==> src/rtl/imem_run_sequencer.sv <==
// imem_run_sequencer
// Loads a program into the miniMips instruction memory from a host stream,
// pulses the core's start input for one cycle, then waits for the core's
// done signal while a watchdog counts run cycles.
//
// Ports:
//   clk, reset_n              clock and asynchronous active-low reset
//   host_valid/host_ready     program-word handshake. A word transfers on a
//                             rising edge where both are 1. host_ready is 1
//                             only in IDLE and only while reset_n is high.
//   host_data, host_last      program word and end-of-program marker
//   load_req, run_req         host commands (discard program / run program)
//   imem_we/addr/wdata        registered instruction-memory write port
//   core_start, core_done     core control: start pulse and done flag
//   busy                      high while the core is starting or running
//   status                    00 none, 01 OK, 10 TIMEOUT, 11 OVERFLOW
//   prog_len                  word count of the loaded program
//   cycle_count               RUN cycles in the last or current run
//   dbg_state                 current FSM state, for observation only
module imem_run_sequencer #(
   parameter int IW         = 9,
   parameter int AW         = 8,
   parameter int MAX_CYCLES = 1024
) (
   input  logic          clk,
   input  logic          reset_n,
   input  logic          host_valid,
   output logic          host_ready,
   input  logic [IW-1:0] host_data,
   input  logic          host_last,
   input  logic          load_req,
   input  logic          run_req,
   output logic          imem_we,
   output logic [AW-1:0] imem_addr,
   output logic [IW-1:0] imem_wdata,
   output logic          core_start,
   input  logic          core_done,
   output logic          busy,
   output logic [1:0]    status,
   output logic [AW:0]   prog_len,
   output logic [15:0]   cycle_count,
   output logic [1:0]    dbg_state
);

   localparam logic [1:0] S_IDLE  = 2'd0;
   localparam logic [1:0] S_READY = 2'd1;
   localparam logic [1:0] S_START = 2'd2;
   localparam logic [1:0] S_RUN   = 2'd3;

   localparam logic [1:0] ST_NONE     = 2'b00;
   localparam logic [1:0] ST_OK       = 2'b01;
   localparam logic [1:0] ST_TIMEOUT  = 2'b10;
   localparam logic [1:0] ST_OVERFLOW = 2'b11;

   localparam logic [15:0] LIMIT = 16'(MAX_CYCLES - 1);

   logic [1:0]    state_q, state_d;
   logic [AW-1:0] wptr_q, wptr_d;
   logic          imem_we_q, imem_we_d;
   logic [AW-1:0] imem_addr_q, imem_addr_d;
   logic [IW-1:0] imem_wdata_q, imem_wdata_d;
   logic [1:0]    status_q, status_d;
   logic [AW:0]   prog_len_q, prog_len_d;
   logic [15:0]   cycle_count_q, cycle_count_d;
   logic          xfer;

   // Gating with reset_n keeps host_ready low during reset even though the
   // state register already reads IDLE.
   assign host_ready = reset_n && (state_q == S_IDLE);
   assign xfer       = host_valid && host_ready;

   always_comb begin
      state_d       = state_q;
      wptr_d        = wptr_q;
      imem_we_d     = 1'b0;
      imem_addr_d   = imem_addr_q;
      imem_wdata_d  = imem_wdata_q;
      status_d      = status_q;
      prog_len_d    = prog_len_q;
      cycle_count_d = cycle_count_q;

      case (state_q)
         S_IDLE: begin
            // load_req restarts the load; a word offered in the same cycle
            // is dropped along with the partial program.
            if (load_req) begin
               wptr_d = '0;
            end else if (xfer) begin
               imem_we_d    = 1'b1;
               imem_addr_d  = wptr_q;
               imem_wdata_d = host_data;
               if (host_last) begin
                  prog_len_d = {1'b0, wptr_q} + (AW+1)'(1);
                  wptr_d     = '0;
                  state_d    = S_READY;
               end else if (wptr_q == '1) begin
                  // Memory full without an end marker: program is unusable.
                  status_d   = ST_OVERFLOW;
                  prog_len_d = '0;
                  wptr_d     = '0;
               end else begin
                  wptr_d = wptr_q + AW'(1);
               end
            end
         end
         S_READY: begin
            if (load_req) begin
               wptr_d     = '0;
               prog_len_d = '0;
               state_d    = S_IDLE;
            end else if (run_req) begin
               state_d = S_START;
            end
         end
         S_START: begin
            cycle_count_d = '0;
            status_d      = ST_NONE;
            state_d       = S_RUN;
         end
         S_RUN: begin
            // The count is held on the terminating edge so it reports the
            // number of RUN edges before completion; done beats timeout.
            if (core_done) begin
               status_d = ST_OK;
               state_d  = S_READY;
            end else if (cycle_count_q == LIMIT) begin
               status_d = ST_TIMEOUT;
               state_d  = S_READY;
            end else if (cycle_count_q != 16'hFFFF) begin
               cycle_count_d = cycle_count_q + 16'd1;
            end
         end
         default: state_d = S_IDLE;
      endcase
   end

   always_ff @(posedge clk or negedge reset_n) begin
      if (!reset_n) begin
         state_q       <= S_IDLE;
         wptr_q        <= '0;
         imem_we_q     <= 1'b0;
         imem_addr_q   <= '0;
         imem_wdata_q  <= '0;
         status_q      <= ST_NONE;
         prog_len_q    <= '0;
         cycle_count_q <= '0;
      end else begin
         state_q       <= state_d;
         wptr_q        <= wptr_d;
         imem_we_q     <= imem_we_d;
         imem_addr_q   <= imem_addr_d;
         imem_wdata_q  <= imem_wdata_d;
         status_q      <= status_d;
         prog_len_q    <= prog_len_d;
         cycle_count_q <= cycle_count_d;
      end
   end

   assign imem_we     = imem_we_q;
   assign imem_addr   = imem_addr_q;
   assign imem_wdata  = imem_wdata_q;
   assign core_start  = (state_q == S_START);
   assign busy        = (state_q == S_START) || (state_q == S_RUN);
   assign status      = status_q;
   assign prog_len    = prog_len_q;
   assign cycle_count = cycle_count_q;
   assign dbg_state   = state_q;

endmodule

==> config.mk <==
export PLATFORM = asap7
export DESIGN_NAME = imem_run_sequencer
export DESIGN_NICKNAME = d
export VERILOG_FILES = /design/src/rtl/imem_run_sequencer.sv
export SDC_FILE = /design/constraint.sdc
export NUM_CORES = 1
export LEC_CHECK = 0
export BUFFER_PORTS_ARGS = -buffer_cell BUFx2_ASAP7_75t_R
export CAP_MARGIN = 20
export CELL_PAD_IN_SITES_DETAIL_PLACEMENT = 0
export CELL_PAD_IN_SITES_GLOBAL_PLACEMENT = 1
export CORE_MARGIN = 1
export CORE_UTILIZATION = 30
export CORNER = WC
export CTS_BUF_LIST = BUFx2_ASAP7_75t_R BUFx4_ASAP7_75t_R BUFx8_ASAP7_75t_R
export DETAILED_ROUTE_END_ITERATION = 8
export PLACE_DENSITY = 0.72
export SLEW_MARGIN = 20
export SYNTH_ARGS = -nofsm -noshare
export SYNTH_HDL_FRONTEND = slang
export SYNTH_SLANG_ARGS = --single-unit
==> constraint.sdc <==
# times in ps, capacitances in fF
create_clock -name clk -period 660 [get_ports clk]
set_input_delay 132 -clock clk [delete_from_list [all_inputs] [get_ports clk]]
set_output_delay 132 -clock clk [all_outputs]
set_load 2 [all_outputs]
# [Word level (Yosys, flattened, before mapping)]
# Index checks and enable logic that the tools add are counted.
[totals] in_bits=16 register_bits=55
[classes] add_sub_neg=3 n_eq_ne=19 reduce_logical=13 bitwise_logic=1 mux=34
[ops] cell="2-to-1 mux 16 bit" count=3
[ops] cell="2-to-1 mux 9 bit" count=5
[ops] cell="2-to-1 mux 8 bit" count=5
[ops] cell="one-hot mux 16 bit (2 select lines)" count=1
[ops] cell="2-to-1 mux 2 bit" count=13
[ops] cell="one-hot mux 9 bit (2 select lines)" count=1
[ops] cell="adder 16 x 1 -> 16 bit (second input constant)" count=1
[ops] cell="== test 16 x 10 -> 1 bit (second input constant)" count=1
[ops] cell="!= test 16 bit (second input constant)" count=1
[ops] cell="!= test 2 bit (second input constant)" count=8
[ops] cell="one-hot mux 8 bit (2 select lines)" count=1
[ops] cell="AND reduction 5 bit" count=2
[ops] cell="adder 8 x 1 -> 9 bit (second input constant)" count=1
[ops] cell="!= test 3 bit (second input constant)" count=3
[ops] cell="adder 8 x 1 -> 8 bit (second input constant)" count=1
[ops] cell="== test 8 bit (second input constant)" count=1
[ops] cell="one-hot mux 2 bit (4 select lines)" count=1
[ops] cell="one-hot mux 2 bit (3 select lines)" count=1
[ops] cell="AND reduction 3 bit" count=2
[ops] cell="AND reduction 6 bit" count=1
[ops] cell="== test 2 bit (second input constant)" count=2
[ops] cell="AND reduction 4 bit" count=1
[ops] cell="nonzero test 2 bit" count=2
[ops] cell="2-to-1 mux 1 bit" count=3
[ops] cell="other kinds (8)" count=9

# [Logic depth before layout (Yosys ltp)]
# Gate-level depths: netlist (run 1).
[logic_depth] depth_word=6 depth_mapped=8

# [Worst setup path before layout (run 1)]
# Ideal clock, no wire load.
[synth_path] path_type="reg-to-reg" startpoint="register cycle_count_q[8] (netlist: cycle_count[8])" endpoint="register cycle_count_q[6] (netlist: cycle_count[6])" stages_incl_launch_ff=8 path_slack_ps=197.7 period_less_slack_ps=462.3 required_ps=649.1 arrival_ps=451.4 setup_time_ps=10.9 path_cell_list="DFFASRHQNx1 -> OR4x1 -> OR5x1 -> OA21x2 -> BUFx6f -> AND2x4 -> AO32x1 -> BUFx3"
[synth_via] elab_chain_len=3
[synth_rtl] element="start, declared" line_no="64" source="logic [15:0] cycle_count_q, cycle_count_d;"
[synth_rtl] element="start signal, assigned" line_no="155" source="cycle_count_q <= cycle_count_d;"
[synth_rtl] element="!= test 16 bit / == test 16 x 10 -> 1 bit (equally long branches)" line_no="129, 126"
[synth_rtl] element="!= test 2 bit (no line)"
[synth_rtl] element="AND reduction 4 bit (no line) (*)"
# Mark *: on every way between the ends. The rest lies on a longest branch, timed or not.
# A chain may end at the register's enable or synchronous reset.

# [Final worst setup path (run 1)]
[layout_path] startpoint="register state_q[0] (netlist: dbg_state[0])" endpoint="output core_start"
[layout_via] elab_chain_len=1
[layout_rtl] element="start, declared" line_no="57" source="logic [1:0] state_q, state_d;"
[layout_rtl] element="start signal, assigned" line_no="148" source="state_q <= state_d;"
[layout_rtl] element="== test 2 bit" line_no="162" source="assign core_start = (state_q == S_START);"
[layout_rtl] element="end, declared" line_no="36" source="output logic core_start,"
# Every way passes these cells.

==> results of run 1 <==
-- routing by layer --
layer,track usage,part of all wire,up-vias
M7,0,0,-
M6,0,0,0
M1,-,-,1287
M2,0.142,0.41,1965
M5,0.0195,0.035,0
M3,0.124,0.50,163
M4,0.0148,0.059,48
-- cells by family (layout without fill, tap and decap cells) --
logic type / Yosys count / in the layout / share of synthesized area
compound gates: 90 / 90 / 0.226
other cells: 1 / 55 / 0.000950
buf+inv: 90 / 137 / 0.109
xor+xnor: 2 / 2 / 0.00696
flops: 55 / 55 / 0.453
simple gates: 102 / 102 / 0.204
-- final cells by class --
cell class,instances,area share
clock buffers,6,0.0125
clock inverters,2,0.00797
inverters,58,0.0465
multi-input cells,194,0.367
tie cells,55,0.0438
repair buffers,71,0.0948
well taps,90,0.0478
flip-flops and latches,55,0.380
-- sequential cells by signal (all words and copies together), names as in the netlist --
name / count
cycle_count: 16
imem_wdata: 9
prog_len: 9
imem_addr: 8
wptr_q: 8
dbg_state: 2
status: 2
imem_we: 1
-- path summary, 6_finish.rpt --
check / start / to
min: reset_n / dbg_state[1]
min reg2reg: cycle_count[15] / cycle_count[15]
max in group asynchronous: reset_n / wptr_q[5]
max reg2reg: cycle_count[4] / cycle_count[11]
min in group clk: host_data[0] / imem_wdata[0]
max: dbg_state[0] / core_start
-- report_power, final --
group	internal [mW]	leakage, nW	switching [mW]
clock network	0.0167	15.6	0.0272
registers	0.0842	112	0.0114
logic	0.0470	421	0.0604
total	0.148	549	0.0990
-- layout by cell type, fill, tap and decap left out, drive strengths merged, types with 2 or more instances in the layout --
| cell | synthesis | final |
|---|---|---|
| AND2 | 6 | 6 |
| AND3 | 16 | 16 |
| AND4 | 6 | 6 |
| AO21 | 22 | 22 |
| AO221 | 4 | 4 |
| AO31 | 3 | 3 |
| AO32 | 12 | 12 |
| AOI21 | 4 | 4 |
| BUF | 32 | 77 |
| DFFASRHQN | 55 | 55 |
| INV | 58 | 59 |
| NAND2 | 18 | 18 |
| NOR2 | 20 | 20 |
| OA21 | 21 | 21 |
| OA211 | 4 | 4 |
| OA31 | 3 | 3 |
| OAI21 | 14 | 14 |
| OAI22 | 2 | 2 |
| OR2 | 9 | 9 |
| OR3 | 10 | 10 |
| OR4 | 10 | 10 |
| OR5 | 6 | 6 |
| TIEHI | 1 | 55 |
-- critical path: stages, from the launching register on --
cell,delay (ps)
DFFASRHQNx1,161
NAND2x1,51
INVx1,37
BUFx2,43
-- stage by stage --
| step | instance area [µm²] | util | power, mW |
|---|---|---|---|
| 6_report | 54.9 | 0.367 | 0.247 |
| 5_1_grt | 54.9 | 0.367 | 0.258 |
| 4_1_cts | 54.9 | 0.367 | 0.250 |
| 3_5_place_dp | 53.8 | 0.360 | 0.206 |
| 3_3_place_gp | 53.8 | 0.360 | 0.206 |
| 2_1_floorplan | 48.4 | - | 0.177 |
==> key figures, run 1 <==
GRT
  • Number of global-route vias before repair: 3233
  • First-pass GRT wire length: 1.65 mm
  • Pin count of the biggest net entering global routing: 46
  • Total track usage: 0.0616
  • Remaining global-route overflow: 0

Route
  • DRT M2 WL: 422 µm
  • DRT iter0 DRCs: 98
  • TritonRoute pass-1 iters: 4
  • Routed Antenna Nets: 0
  • Via density: 6.52
  • M4 wire len: 61 µm
  • Drt total wl: 1.04 mm
  • Via count: 3463
  • WL M3: 516 µm
  • Post-DR wirelength/cell: 1.95 µm
  • # DRC: 0

Clock tree
  • CTS Buf Count: 5
  • Reg clk slew, reported paths: 49 ps
  • Setup Buffers After CTS: 0
  • Worst skew pair latency: 89 ps
  • Root Buffer: BUFx4
  • CTS tree: built
  • Clock Sinks: 55
  • CTS max path bufs: 2
  • Post-CTS sizing: 0
  • Hold buffers post-CTS: 0
  • H-tree Lvls: 2

Synthesis
  • Register bit total from synthesis: 55
  • Most frequent cells after synthesis: 57 x INVx1, 55 x DFFASRHQNx1, 27 x BUFx2
  • Ys async rst share: 1.00
  • Mapped Area: 46.1 µm²
  • Ranking of synthesized cells by area: DFFASRHQNx1 45%, INVx1 5.4%, OA21x2 4.7%
  • Syn. warnings: 1
  • Post-Syn Area per Cell: 0.135 µm²
  • Mapped Cells: 340
  • Most common cell in the netlist: INVx1
  • Register area share after synthesis: 0.453
  • Area fraction of the dominant cell type after synthesis: 0.453
  • Post-synth top area cell: DFFASRHQNx1
  • Synth cell types: 31
  • Top FF cell, synth: DFFASRHQNx1

Power
  • Pleak: 549 nW
  • Pwr dens: 4510 nW/µm²
  • Maximum VDD drop: 945 µV

Final layout
  • Area Overhead vs Synth: 19.2%
  • Nets@finish: 456
  • Fill cells: 777
  • Layout cell share with drive strength beyond 1: 0.293
  • Multi-input logic area: 20.1 µm²
  • FF+latch area: 20.8 µm²
  • Final cell count without fillers: 531
  • Ant. Diodes: 0

STA
  • Clock skew: 7.40 ps
  • Final period util: 0.777
  • RSZ-0062 raised after global routing: no
  • Slew margin rel.: 0.346
  • Minimum clock period after layout: 513 ps
  • Setup_tns: 0 ps
  • Tightest Pin Transition: 209 ps
  • Max Freq: 1950 MHz
  • Final setup viols: 0
  • Fin Hold WS: 33.1 ps
  • Max Slew Vio Count: 0
  • Final Hold Vio Count: 0
  • Final setup margin: 147 ps

Status
  • Status: completed

Run
  • Max-cap violations: 0

Floorplan
  • Die area: 207 µm²
  • Top-Level Pins: 66
  • Initial Util: 0.308
  • Die H: 14.4 µm
  • Num rows: 45
  • Core area: 150 µm²
  • Width of the die: 14.4 µm

Placed design
  • Buffers on Ports: 65
  • DP Worst Slack: 147 ps
  • Cell count after placement: 523
  • Final GP Congestion: 0.528
  • Post-DP HPWL: 767 µm

Setup path
  • Worst setup EP type: output port
  • R2R cell count: 5
  • Reg2Reg Setup Slack: 149 ps
  • Req. time, crit path: 528 ps
  • Worst setup SP type: flop
  • Crit path DAT: 381 ps
  • Setup CP Type: flop to output port
  • Worst Path Max Fanout: 11

Worst hold path
  • Worst hold path type: input port to asynchronous set/reset pin
(Power assumes the default switching activity.)
==> run 2: changes to the inputs <==
Settings changed: ABC_AREA from default to 1, PLACE_DENSITY 0.72 to 0.73.
Clock period 660 ps to 440 ps, I/O delays scaled along.
==> key figures, run 2 <==
Status
  • Status: completed

Synthesis
  • Mapped Area: 50.5 µm² (+9.6%)
  • Synth cell types: 30 (-3.2%)
  • Area fraction of the dominant cell type after synthesis: 0.413 (-0.0395)
  • Ranking of synthesized cells by area: DFFASRHQNx1 41%, NOR2x1 7.3%, NAND2x1 6.8%
  • Top FF cell, synth: DFFASRHQNx1
  • Ys async rst share: 1.00 (unchanged)
  • Register area share after synthesis: 0.413 (-0.0395)
  • Mapped Cells: 370 (+8.8%)
  • Most common cell in the netlist: INVx1
  • Post-Syn Area per Cell: 0.136 µm² (+0.68%)
  • Syn. warnings: 1 (unchanged)
  • Most frequent cells after synthesis: 65 x INVx1, 55 x DFFASRHQNx1, 42 x NOR2x1
  • Register bit total from synthesis: 55 (unchanged)
  • Post-synth top area cell: DFFASRHQNx1

Power
  • Seq pwr share: 0.324 (-0.063)
  • Pleak: 667 nW (+21%)
  • Switch share: 0.465 (+0.0650)
  • Logic gate share of total power: 0.513 (+0.077)
  • Pwr dens: 6070 nW/µm² (+35%)
  • Sw Pwr: 174 µW (+76%)
  • Maximum VDD drop: 1920 µV (+100%)
  • Int Power: 200 µW (+35%)
  • Clock power frac: 0.163 (-0.015)

Setup path
  • Critical-path cell list: NOR2x1 > NAND2x2 > NOR3x2 > BUFx2 > NAND2x1 > NAND2x1 > NOR2x1 > NAND2x1 > NAND2x2
  • Slowest Stage Delay on Critical Path: 132 ps (-30 ps)
  • Delay-heaviest family, CP: simple AND/OR/NAND/NOR gates
  • Crit path DAT: 491 ps (+110 ps)
  • Cell mode on critical path: NAND2x1
  • Req. time, crit path: 505 ps (-23 ps)
  • Setup CP Type: flop to flop
  • Slowest CP cell: DFFASRHQNx1
  • Worst setup SP type: flop
  • Critical path buffer and inverter count: 1 (-1)
  • Worst Path Max Fanout: 6 (-5)
  • Crit Reg-Reg Startpoint: cycle_count[2]
  • Worst setup EP type: flop
  • Critical path origin: cycle_count[2]

Final layout
  • Nets@finish: 525 (+15%)
  • Final Instance Area: 61.8 µm² (+12%)
  • Layout cell share with drive strength beyond 1: 0.314 (+0.0212)
  • Area Overhead vs Synth: 22.4%
  • Most frequent cells in the layout: 84 x BUFx2, 65 x INVx1, 55 x DFFASRHQNx1, 55 x TIEHIx1, 42 x NOR2x1
  • Fill cells: 875 (+13%)
  • Max FFs per register: 16 (unchanged)
  • Commonest non-fill, non-tap cell in the layout: BUFx2
  • Ant. Diodes: 0 (unchanged)

Placed design
  • Final GP Congestion: 0.527 (-0.13%)
  • Post-DP HPWL: 772 µm (+0.63%)
  • Buffers on Ports: 65 (unchanged)
  • Area after DPL: 60.2 µm² (+12%)

Route
  • Drt total wl: 986 µm (-4.9%)
  • DRT iter0 DRCs: 67 (-32%)
  • Routed Antenna Nets: 0 (unchanged)
  • Post-DR wirelength/cell: 1.63 µm (-16%)
  • TritonRoute pass-1 iters: 2 (-2)
  • Via count: 3419 (-1.3%)
  • # DRC: 0 (unchanged)
  • Via density: 5.66 (-13%)

Floorplan
  • Num rows: 47 (+4.4%)
  • Die H: 15.0 µm (+4.0%)
  • Core area: 164 µm² (+9.5%)
  • Initial Util: 0.308 (about the same)
  • Width of the die: 15.0 µm (+4.0%)
  • Top-Level Pins: 66 (unchanged)
  • Die area: 224 µm² (+8.2%)

STA
  • Minimum clock period after layout: 425 ps
  • Slew margin rel.: 0.326 (-0.0199)
  • Final Hold Vio Count: 0 (unchanged)
  • Final setup viols: 0 (unchanged)
  • Final period util: 0.967
  • Tightest Pin Transition: 216 ps (+6.37 ps)
  • Max Freq: 2350 MHz
  • Clock skew: 7.00 ps (-0.405 ps)
  • Setup_tns: 0 ps (unchanged)
  • Max Slew Vio Count: 0 (unchanged)

Clock tree
  • Hold buffers post-CTS: 0 (unchanged)
  • Worst skew pair latency: 90 ps (about the same)
  • CTS max path bufs: 2 (unchanged)
  • CTS tree: built
  • Root Buffer: BUFx4
  • H-tree Lvls: 2 (unchanged)
  • Clock Sinks: 55 (unchanged)
  • Reg clk slew, reported paths: 48 ps (about the same)
  • CTS Buf Count: 5 (unchanged)

GRT
  • Total track usage: 0.0548 (-0.00685)
  • First-pass GRT wire length: 1.61 mm (-2.8%)
  • Remaining global-route overflow: 0 (unchanged)
  • Pin count of the biggest net entering global routing: 46 (unchanged)
  • Number of global-route vias before repair: 3375 (+4.4%)

Run
  • Max-cap violations: 0 (unchanged)

Worst hold path
  • Worst hold path type: input port to flop
  • HP Start: host_data[5]
[run 2: final timing paths]
| check | slack [ps] | cells after the start | endpoint |
|---|---|---|---|
| setup / recovery | 15 | 9 | cycle_count[9] |
| min in group asynchronous | 22 | 2 | cycle_count[15] |
| setup reg to reg | 15 | 9 | cycle_count[9] |
| hold reg to reg | 82 | 1 | prog_len[6] |
| max in group asynchronous | 322 | 2 | cycle_count[3] |
| hold / removal | 21 | 2 | imem_wdata[5] |
[run 2: final cells by class]
cell class | instances | area (µm²) | share of cell area
clock inverter | 3 | 0.292 | 0.00472
tie | 55 | 2.41 | 0.0390
inverter | 78 | 3.75 | 0.0607
sequential | 55 | 20.8 | 0.338
tap | 94 | 2.74 | 0.0444
multi-input combinational | 223 | 24.3 | 0.394
timing repair buffer | 91 | 6.91 | 0.112
clock buffer | 5 | 0.510 | 0.00826
[run 2: logic make-up (layout without fill, tap and decap cells)]
family	after synthesis	after routing	share of synthesized area
and+or+nand+nor	138	138	0.289
buffers and inverters	91	177	0.104
DFF	55	55	0.413
other	1	55	0.000867
xor gates and xnor gates	5	5	0.0159
AOI/OAI and AO/OA	80	80	0.177
[run 2: repair_timing]
| item | 4_1_cts | 5_1_grt |
|---|---|---|
| setup endpoints to repair | 0 | 10 |
| endpoints found under the hold margin | 0 | 0 |
| setup buffers | 0 | 9 |
| gates resized for setup | 0 | 2 |
[run 2: metrics by stage]
step,utilization,setup slack (ps),std cells,power [mW],hold slack [ps]
final,0.377,14.6,604,0.375,21.3
after global routing,0.377,-1.42,604,0.394,12.9
after CTS,0.373,3.22,595,0.377,15.9
after detailed placement,0.368,13.9,587,0.315,83.4
after global placement,0.368,23.3,587,0.314,82.4
after floorplan,-,23.4,424,0.280,59.8
[run 2: layer usage]
| metal | wire (µm) | vias up | global-route usage |
|---|---|---|---|
| M1 | - | 1354 | - |
| M4 | 65 | 42 | 0.0211 |
| M2 | 389 | 1881 | 0.116 |
| M5 | 37 | 0 | 0.0164 |
| M6 | 0 | 0 | 0 |
| M7 | 0 | - | 0 |
| M3 | 493 | 142 | 0.113 |
[run 2: power groups by stage]
stage	clock [mW]	sequential, mW	combinational (mW)
after floorplan	0	0.123	0.157
final	0.0609	0.121	0.192
after CTS	0.0639	0.122	0.191
after global routing	0.0671	0.123	0.204
after global placement	0	0.124	0.189
after detailed placement	0	0.125	0.190
==> run 3: changes to the inputs <==
Settings changed: REMOVE_ABC_BUFFERS from default to 1.
==> key figures, run 3 (synthesis gave the netlist of run 2 again) <==
Run
  • Max-cap violations: 0 (unchanged)

Setup path
  • Crit Reg-Reg Startpoint: cycle_count[1]
  • Worst Setup EP: cycle_count[13]
  • Worst Path Max Fanout: 13 (+7)
  • R2R cell count: 7 (-2)
  • Critical path origin: cycle_count[1]
  • Crit path DAT: 490 ps (about the same)
  • Reg2Reg Setup Slack: 10 ps (-5 ps)
  • Worst setup SP type: flop
  • Worst setup EP type: flop
  • Reg2Reg Capture Point: cycle_count[13]
  • Req. time, crit path: 500 ps (-5 ps)
  • Setup CP Type: flop to flop

Clock tree
  • CTS Buf Count: 5 (unchanged)
  • Reg clk slew, reported paths: 50 ps (+2 ps)
  • Hold buffers post-CTS: 0 (unchanged)
  • Post-CTS sizing: 0 (unchanged)
  • Setup Buffers After CTS: 0 (unchanged)
  • H-tree Lvls: 2 (unchanged)
  • CTS max path bufs: 2 (unchanged)
  • CTS tree: built
  • Clock Sinks: 55 (unchanged)
  • Worst skew pair latency: 91 ps (about the same)
  • Root Buffer: BUFx4

GRT
  • First-pass GRT wire length: 1.65 mm (+2.4%)
  • Number of global-route vias before repair: 3374 (-0.030%)
  • Total track usage: 0.0559 (+0.00117)
  • Remaining global-route overflow: 0 (unchanged)
  • Pin count of the biggest net entering global routing: 24 (-48%)

Final layout
  • Ant. Diodes: 0 (unchanged)
  • Area Overhead vs Synth: 22.1%
  • FF+latch area: 20.8 µm² (unchanged)
  • Commonest non-fill, non-tap cell in the layout: BUFx2
  • Fill cells: 861 (-1.6%)
  • Nets@finish: 520 (-0.95%)
  • Layout cell share with drive strength beyond 1: 0.307 (-0.00679)
  • Multi-input logic area: 24.3 µm² (unchanged)
  • Most frequent cells in the layout: 78 x BUFx2, 65 x INVx1, 55 x DFFASRHQNx1, 55 x TIEHIx1, 42 x NOR2x1
  • Max FFs per register: 16 (unchanged)

Route
  • DRT iter0 DRCs: 83 (+24%)
  • Post-DR wirelength/cell: 1.63 µm (about the same)
  • Via density: 5.60 (-1.1%)
  • # DRC: 0 (unchanged)
  • TritonRoute pass-1 iters: 2 (unchanged)
  • Via count: 3355 (-1.9%)
  • Drt total wl: 977 µm (-0.91%)
  • Routed Antenna Nets: 0 (unchanged)

Worst hold path
  • Worst hold path type: input port to asynchronous set/reset pin

STA
  • Final setup viols: 0 (unchanged)
  • RSZ-0062 raised after global routing: yes
  • Tightest Pin Transition: 98.4 ps (-117 ps)
  • Max Slew Vio Count: 0 (unchanged)
  • Max Freq: 2320 MHz (-1.2%)
  • Final period util: 0.978 (+0.0113)
  • Slew margin rel.: 0.693 (+0.366)
  • Clock skew: 8.34 ps (+1.35 ps)
  • Setup_tns: 0 ps (unchanged)
  • Minimum clock period after layout: 430 ps (+4.98 ps)
  • Final Hold Vio Count: 0 (unchanged)
  • Final setup margin: 9.63 ps (-4.98 ps)

Floorplan
  • Core area: 164 µm² (unchanged)
  • Die area: 224 µm² (unchanged)
  • Die H: 15.0 µm (unchanged)
  • Top-Level Pins: 66 (unchanged)
  • Initial Util: 0.308 (unchanged)
  • Width of the die: 15.0 µm (unchanged)
  • Num rows: 47 (unchanged)

Status
  • Status: completed

Placed design
  • Final GP Congestion: 0.523 (-0.85%)
  • Post-DP HPWL: 795 µm (+3.0%)
  • DP Worst Slack: 12.2 ps (-1.63 ps)
  • Buffers on Ports: 65 (unchanged)

Power
  • Pwr dens: 6030 nW/µm² (-0.58%)
  • Final Power: 372 µW (-0.82%)
  • Maximum VDD drop: 1690 µV (-12%)
  • Pleak: 659 nW (-1.2%)
run 3: cell count changes in the layout (fill, tap and decap cells not counted), sizes merged:
cell and delta:
BUF -5
run 3: metal layers:
layer	vias up	wire (µm)	track usage
M5	0	23	0.0136
M7	-	0	0
M4	31	77	0.0194
M6	0	0	0
M2	1840	386	0.125
M3	140	488	0.114
M1	1344	-	-
run 3: final cells by class:
class / instances / area share
multi-input combinational: 223 / 0.394
sequential: 55 / 0.338
timing repair buffer: 86 / 0.110
inverter: 78 / 0.0608
tap: 94 / 0.0445
tie: 55 / 0.0390
clock buffer: 5 / 0.00828
clock inverter: 3 / 0.00473
run 3: worst min path at each step:
stage	end	slack [ps]	from
6_report	imem_wdata[3]	18	reset_n
5_1_grt	imem_wdata[3]	13	host_data[3]
4_1_cts	imem_wdata[5]	17	host_data[5]
3_5_place_dp	imem_addr[0]	85	imem_addr[0]
3_3_place_gp	prog_len[5]	84	prog_len[5]
2_1_floorplan	cycle_count[0]	60	reset_n
run 3: critical path, cell delays in order, from the launching register on:
cell and delay (ps):
DFFASRHQNx1 113, NOR2x2 43, NAND2x2 32, NOR2x2 40, NAND3x2 43, AOI21x1 29
BUFx5 64, OAI21x1 29
run 3: where the power goes:
group	leakage, nW	switching [mW]	internal (mW)
registers	107	0.0137	0.107
clock network	13.2	0.0402	0.0196
logic	539	0.119	0.0720
run 3: through the flow:
| step | instances | cell area (µm²) | utilization | hold slack [ps] |
|---|---|---|---|---|
| 4_1_cts | 598 | 61.5 | 0.376 | 16.6 |
| 2_1_floorplan | 411 | 51.3 | - | 59.8 |
| 5_1_grt | 599 | 61.6 | 0.376 | 13.0 |
| 3_3_place_gp | 588 | 60.2 | 0.368 | 83.9 |
| 6_report | 599 | 61.6 | 0.376 | 18.0 |
| 3_5_place_dp | 590 | 60.7 | 0.371 | 84.8 |
